--- config.mk ---
export PLATFORM = asap7
export DESIGN_NAME = cmd_dispatcher
export DESIGN_NICKNAME = d
export VERILOG_FILES = /design/src/rtl/dispatch_pkg.sv /design/src/rtl/lat_counter.sv /design/src/rtl/cmd_dispatcher.sv
export SDC_FILE = /design/constraint.sdc
export NUM_CORES = 1
export LEC_CHECK = 0
export BUFFER_PORTS_ARGS = -buffer_cell BUFx2_ASAP7_75t_R
export CORE_ASPECT_RATIO = 1.75
export CORE_UTILIZATION = 51
export CORNER = WC
export DETAILED_ROUTE_END_ITERATION = 16
export PLACE_DENSITY_LB_ADDON = 0.15
export SYNTH_ARGS = -nofsm -noshare
export SYNTH_HDL_FRONTEND = slang
export SYNTH_HIERARCHICAL = 1
export SYNTH_MINIMUM_KEEP_SIZE = 0
export SYNTH_SLANG_ARGS = --single-unit
--- constraint.sdc ---
# times in ps, capacitances in fF
create_clock -name clk -period 770 [get_ports clk]
set_clock_uncertainty 20 [all_clocks]
set_input_delay 77 -clock clk [delete_from_list [all_inputs] [get_ports clk]]
set_output_delay 77 -clock clk [all_outputs]
set_load 2 [all_outputs]
--- src/rtl/dispatch_pkg.sv ---
// dispatch_pkg: shared FSM states and command-word layout for cmd_dispatcher
package dispatch_pkg;
    typedef enum logic [2:0] {
        S_IDLE,
        S_F_HDR,
        S_F_OPS,
        S_ISSUE,
        S_WAIT_CP,
        S_WB,
        S_DONE,
        S_ERR
    } state_t;
    localparam int OP_LSB        = 0;
    localparam int OP_W          = 3;
    localparam int SIZE_LSB      = 3;
    localparam int SIZE_W        = 2;
    localparam int WORDS_PER_CMD = 2;
endpackage

--- src/rtl/lat_counter.sv ---
// lat_counter: loadable down-counter that reports when it has run out
module lat_counter #(
    parameter int W = 8
) (
    input  logic         clk,
    input  logic         rst,
    input  logic         i_load,
    input  logic [W-1:0] i_val,
    output logic         o_zero
);
    logic [W-1:0] r_cnt;
    always_ff @(posedge clk) begin
        if (!rst) r_cnt <= '0;
        else if (i_load) r_cnt <= i_val;
        else if (r_cnt != '0) r_cnt <= r_cnt - 1'b1;
    end
    assign o_zero = (r_cnt == '0);
endmodule

--- src/rtl/cmd_dispatcher.sv ---
// cmd_dispatcher: walks a command list in memory, issues each to the coprocessor and writes results back
module cmd_dispatcher
    import dispatch_pkg::*;
#(
    parameter int ADDR_W  = 8,
    parameter int DATA_W  = 16,
    parameter int ELEM_W  = DATA_W / 2,
    parameter int RD_LAT  = 1,
    parameter int CNT_W   = 6,
    parameter int TIMEOUT = 255
) (
    input  logic              clk,
    input  logic              rst,
    input  logic              start,
    input  logic [ADDR_W-1:0] base_addr,
    input  logic [CNT_W-1:0]  cmd_count,
    output logic [ADDR_W-1:0] mem_addr,
    input  logic [DATA_W-1:0] mem_rdata,
    output logic [DATA_W-1:0] mem_wdata,
    output logic              mem_we,
    output logic              cp_start,
    output logic [2:0]        cp_op,
    output logic [1:0]        cp_size,
    output logic [ELEM_W-1:0] cp_op_a,
    output logic [ELEM_W-1:0] cp_op_b,
    input  logic              cp_ready,
    input  logic [DATA_W-1:0] cp_result,
    output logic              busy,
    output logic              done,
    output logic              error,
    output logic [CNT_W-1:0]  err_idx
);
    localparam int LW = (TIMEOUT > 8) ? $clog2(TIMEOUT) : 3;

    state_t              r_state, w_next;
    logic [ADDR_W-1:0]   r_base;
    logic [CNT_W-1:0]    r_cnt, r_idx, r_err_idx;
    logic [OP_W-1:0]     r_hdr_op, r_op;
    logic [SIZE_W-1:0]   r_hdr_size, r_size;
    logic [ELEM_W-1:0]   r_op_a, r_op_b;
    logic [DATA_W-1:0]   r_result;
    logic                r_done, r_error;
    logic                w_idle, w_accept, w_zero, w_load, w_last;
    logic [LW-1:0]       w_load_val;
    logic [ADDR_W-1:0]   w_cmd_addr, w_res_addr;

    assign w_idle     = (r_state == S_IDLE) || (r_state == S_DONE) || (r_state == S_ERR);
    assign w_accept   = w_idle && start;
    assign w_last     = (r_idx + CNT_W'(1)) == r_cnt;
    assign w_cmd_addr = r_base + ADDR_W'(r_idx) * ADDR_W'(WORDS_PER_CMD);
    assign w_res_addr = r_base + ADDR_W'(r_cnt) * ADDR_W'(WORDS_PER_CMD) + ADDR_W'(r_idx);

    // One counter serves both the read-latency wait and the coprocessor timeout
    assign w_load     = ((w_next != r_state) && (w_next == S_F_HDR || w_next == S_F_OPS)) || (r_state == S_ISSUE);
    assign w_load_val = (r_state == S_ISSUE) ? LW'(TIMEOUT - 1) : LW'(RD_LAT);

    lat_counter #(.W(LW)) u_lat (
        .clk    (clk),
        .rst    (rst),
        .i_load (w_load),
        .i_val  (w_load_val),
        .o_zero (w_zero)
    );

    always_comb begin
        w_next = r_state;
        case (r_state)
            S_IDLE, S_DONE, S_ERR: if (start) w_next = (cmd_count == '0) ? S_DONE : S_F_HDR;
            S_F_HDR:   if (w_zero) w_next = S_F_OPS;
            S_F_OPS:   if (w_zero) w_next = S_ISSUE;
            S_ISSUE:   w_next = S_WAIT_CP;
            S_WAIT_CP: w_next = cp_ready ? S_WB : (w_zero ? S_ERR : S_WAIT_CP);
            S_WB:      w_next = w_last ? S_DONE : S_F_HDR;
        endcase
    end

    always_ff @(posedge clk) begin
        if (!rst) begin
            r_state    <= S_IDLE;
            r_base     <= '0;
            r_cnt      <= '0;
            r_idx      <= '0;
            r_err_idx  <= '0;
            r_hdr_op   <= '0;
            r_hdr_size <= '0;
            r_op       <= '0;
            r_size     <= '0;
            r_op_a     <= '0;
            r_op_b     <= '0;
            r_result   <= '0;
            r_done     <= 1'b0;
            r_error    <= 1'b0;
        end else begin
            r_state <= w_next;
            r_done  <= (w_accept && cmd_count == '0) || (r_state == S_WB && w_last);
            if (w_accept) begin
                r_base  <= base_addr;
                r_cnt   <= cmd_count;
                r_idx   <= '0;
                r_error <= 1'b0;
            end
            if (r_state == S_F_HDR && w_zero) begin
                r_hdr_op   <= mem_rdata[OP_LSB +: OP_W];
                r_hdr_size <= mem_rdata[SIZE_LSB +: SIZE_W];
            end
            // Issue registers change only on entry to ISSUE so the coprocessor sees stable operands
            if (r_state == S_F_OPS && w_zero) begin
                r_op   <= r_hdr_op;
                r_size <= r_hdr_size;
                r_op_a <= mem_rdata[ELEM_W-1:0];
                r_op_b <= mem_rdata[DATA_W-1:ELEM_W];
            end
            if (r_state == S_WAIT_CP && cp_ready) r_result <= cp_result;
            if (r_state == S_WAIT_CP && !cp_ready && w_zero) begin
                r_error   <= 1'b1;
                r_err_idx <= r_idx;
            end
            if (r_state == S_WB) r_idx <= r_idx + CNT_W'(1);
        end
    end

    assign mem_addr  = (r_state == S_F_HDR) ? w_cmd_addr :
                       (r_state == S_F_OPS) ? w_cmd_addr + ADDR_W'(1) :
                       (r_state == S_WB)    ? w_res_addr : '0;
    assign mem_we    = (r_state == S_WB) && rst;
    assign mem_wdata = r_result;
    assign cp_start  = (r_state == S_ISSUE);
    assign cp_op     = r_op;
    assign cp_size   = r_size;
    assign cp_op_a   = r_op_a;
    assign cp_op_b   = r_op_b;
    assign busy      = !w_idle;
    assign done      = r_done;
    assign error     = r_error;
    assign err_idx   = r_err_idx;
endmodule

==> impl_metrics.ini <==
[clock_tree]
cts_buffers = 9
clockRootBuffer = BUFx4
clk_latency_ps = 96
cts.sinks = 81
clk_pin_slew_ps = 45
cts_max_path_buffers = 2
htree_levels = 3
cts_tree = done

[yosys]
yosysTopAreaCellShare = 0.322
syn_inst = 620
ys_ff_latch = 81
synthArstFlopShare = 0
synth_seq_area_share = 0.322
avgSynthCellArea_sq_um = 0.118
synthesis.nets = 682
synthTopCellsByArea = DFFHQNx1, OA211x2, BUFx2
yosysMostFrequentCell = INVx1
yosysTopAreaCell = DFFHQNx1
ys.flop_type = DFFHQNx1
synth_cell_types = 38
syn_area_sq_um = 73.4
yosysWarnings = 33
synth_common_cells = INVx1, BUFx2, DFFHQNx1

[timing]
final-setup-viol-count = 4
fin_ws_ps = -69.9
setup-tns-final_ps = -228
hold_slack_ps = 6.14
tightest_slew_ps = 252
rsz0062_at_grt = true
slew-limit-headroom = 0.212
fmax_mhz = 1190
finalCritPeriodShare = 1.09
hold_violations = 0
drv_slew = 0
fin_crit_ps = 840

[outcome]
status = complete, but fails checks
violations = negative setup slack

[placement]
place_congestion = 0.562
dp_slack_ps = 19.7
place_inst = 752
port_buffers = 105
placed_area_sq_um = 77.5
place_hpwl_um = 1160

[global_route]
grt_overflow = 0
grt_usage = 0.0962
grt_pass1_vias = 5267
grt_pass1_wl_um = 2460
grt_max_degree = 51

[cells_and_area]
area_delta_synth_final_pct = 12.3
nets = 746
layout.cells.non_filler = 805
final_area_sq_um = 82.4
drive_gt1_frac = 0.463
final.fill_count = 800
finish.utilization = 0.584
n_antenna_cell = 0

[detailed_routing]
first_iter_violations = 124
drc = 0
routedWlPerCell_um = 1.93
routed_via_density = 6.64
routed_wl_um = 1550
antenna_left = 0
drt_pass1_iterations = 4
vias = 5349

[floorplan]
fp.dieW_um = 11.1
io_pins = 106
initial_core_util = 0.520
die_h_um = 17.9
core.rowCount = 58
core-area_sq_um = 141
die_area_sq_um = 198

[worst_hold_path]
holdPathEnd = cp_op_a[2]$_SDFFE_PN0P_
hold_start = mem_rdata[2]
hp-class = primary input to flip-flop
worstHoldPathCells = 2

[pwr]
p_comb_frac = 0.491
p_leak_nw = 1090
clkPwrFrac = 0.168
irDropWorstVdd_mv = 1.26
p_int_mw = 0.250
power.net_switching_mw = 0.150
pwr-share-seq = 0.341
finalPower_mw = 0.401
swShare = 0.374
powerDensity_nw_per_um2 = 4870

[setup_path]
startpoint_type = flip-flop
required_ps = 673
reg2reg_to = u_lat/r_cnt[2]$_SDFFE_PN0P_
worstPathMaxFanout = 2
arrival_ps = 743
r2r_start = r_idx[2]$_SDFFE_PN0P_
critPathKind = flip-flop to primary output
r2r_cells = 10
crit_path_end_kind = primary output
ff2ff_setup_slack_ps = 65

[job]
maxCapViolations = 0
worst max-delay path by stage:
| stage | from | to | slack (ps) | cells after the start |
|---|---|---|---|---|
| final | r_base[1]$_SDFFE_PN0P_ | mem_addr[7] | -70 | 12 |
| after global routing | r_base[1]$_SDFFE_PN0P_ | mem_addr[7] | -95 | 12 |
| after CTS | r_idx[0]$_SDFFE_PN0P_ | mem_addr[7] | -85 | 12 |
| after detailed placement | r_idx[1]$_SDFFE_PN0P_ | mem_addr[6] | 20 | 11 |
| after global placement | r_base[1]$_SDFFE_PN0P_ | mem_addr[7] | 26 | 12 |
| after floorplan | r_idx[0]$_SDFFE_PN0P_ | mem_addr[7] | 14 | 12 |
flip-flops by register name (all words and copies together) (netlist names), 3 cells and up:
signal       cells
cp_op            3
mem_wdata       16
cp_op_b          8
r_state          3
r_cnt            6
r_hdr_op         3
u_lat/r_cnt      8
r_base           8
cp_op_a          8
err_idx          6
r_idx            6
logic make-up (layout without fill, tap and decap cells):
logic type                 after synthesis  in the layout  share of synthesized area
DFF                                     81             81                      0.322
adders and majority gates               15             15                     0.0387
xor gates and xnor gates                21             21                     0.0463
AOI/OAI and AO/OA                      178            178                      0.274
and+or+nand+nor                        114            114                      0.143
buffers and inverters                  211            280                      0.176
layout make-up:
cell class,instances,area (sq um),area share
Tap cell,116,3.38,0.0410
Clock buffer,11,1.33,0.0161
Multi-Input combinational cell,328,36.9,0.447
Clock inverter,5,0.758,0.00920
Inverter,102,4.51,0.0546
Sequential cell,81,23.6,0.286
Timing Repair Buffer,162,12.0,0.145
placed cells by master (no fill, tap or decap), types with 4 or more instances in the layout:
cell,Yosys,routed
AND2x2,18,18
AND3x1,23,23
AND4x1,6,6
AO21x1,65,65
AO32x1,10,10
AOI211x1,5,5
AOI21x1,4,4
BUFx2,96,155
BUFx3,4,6
BUFx4,2,9
DFFHQNx1,81,81
FAx1,12,12
INVx1,101,100
NAND2x1,20,20
NOR2x1,8,8
OA211x2,65,65
OA21x2,12,12
OA31x2,4,4
OAI21x1,4,4
OR2x2,12,12
OR3x1,10,10
OR4x1,9,9
OR5x1,4,4
XNOR2x2,13,13
XOR2x2,6,6
power by group through the flow:
stage | clock (mW) | combinational, mW | sequential [mW]
6_report | 0.0676 | 0.197 | 0.137
5_1_grt | 0.0709 | 0.207 | 0.138
4_1_cts | 0.0684 | 0.197 | 0.137
3_5_place_dp | 0 | 0.186 | 0.141
3_3_place_gp | 0 | 0.184 | 0.141
2_1_floorplan | 0 | 0.181 | 0.137
repair_timing:
item | 4_1_cts | 5_1_grt
pin swaps | 9 | 6
gates resized for setup | 4 | 6
hold endpoints to repair | 0 | 20
hold buffers | 0 | 20
setup buffers | 21 | 1
setup endpoints to repair | 5 | 6
routing by layer:
metal / vias to the layer above / GRT usage / routed length [um]
M5: 0 / 0.0441 / 73
M7: - / 0 / 0
M1: 2124 / - / -
M3: 238 / 0.226 / 906
M6: 0 / 0 / 0
M4: 92 / 0.0220 / 77
M2: 2895 / 0.171 / 493
critical path, stage by stage, from the launching register on:
cell,delay (ps)
DFFHQNx1,88
OR2x2,44
MAJx2,42
MAJx2,46
FAx1,42
FAx1,49
FAx1,80
INVx1,30
OR5x1,76
XNOR2x1,35
AO32x1,50
AO31x2,35
BUFx6f,26
Note: power is estimated with default switching activity, not from simulation.
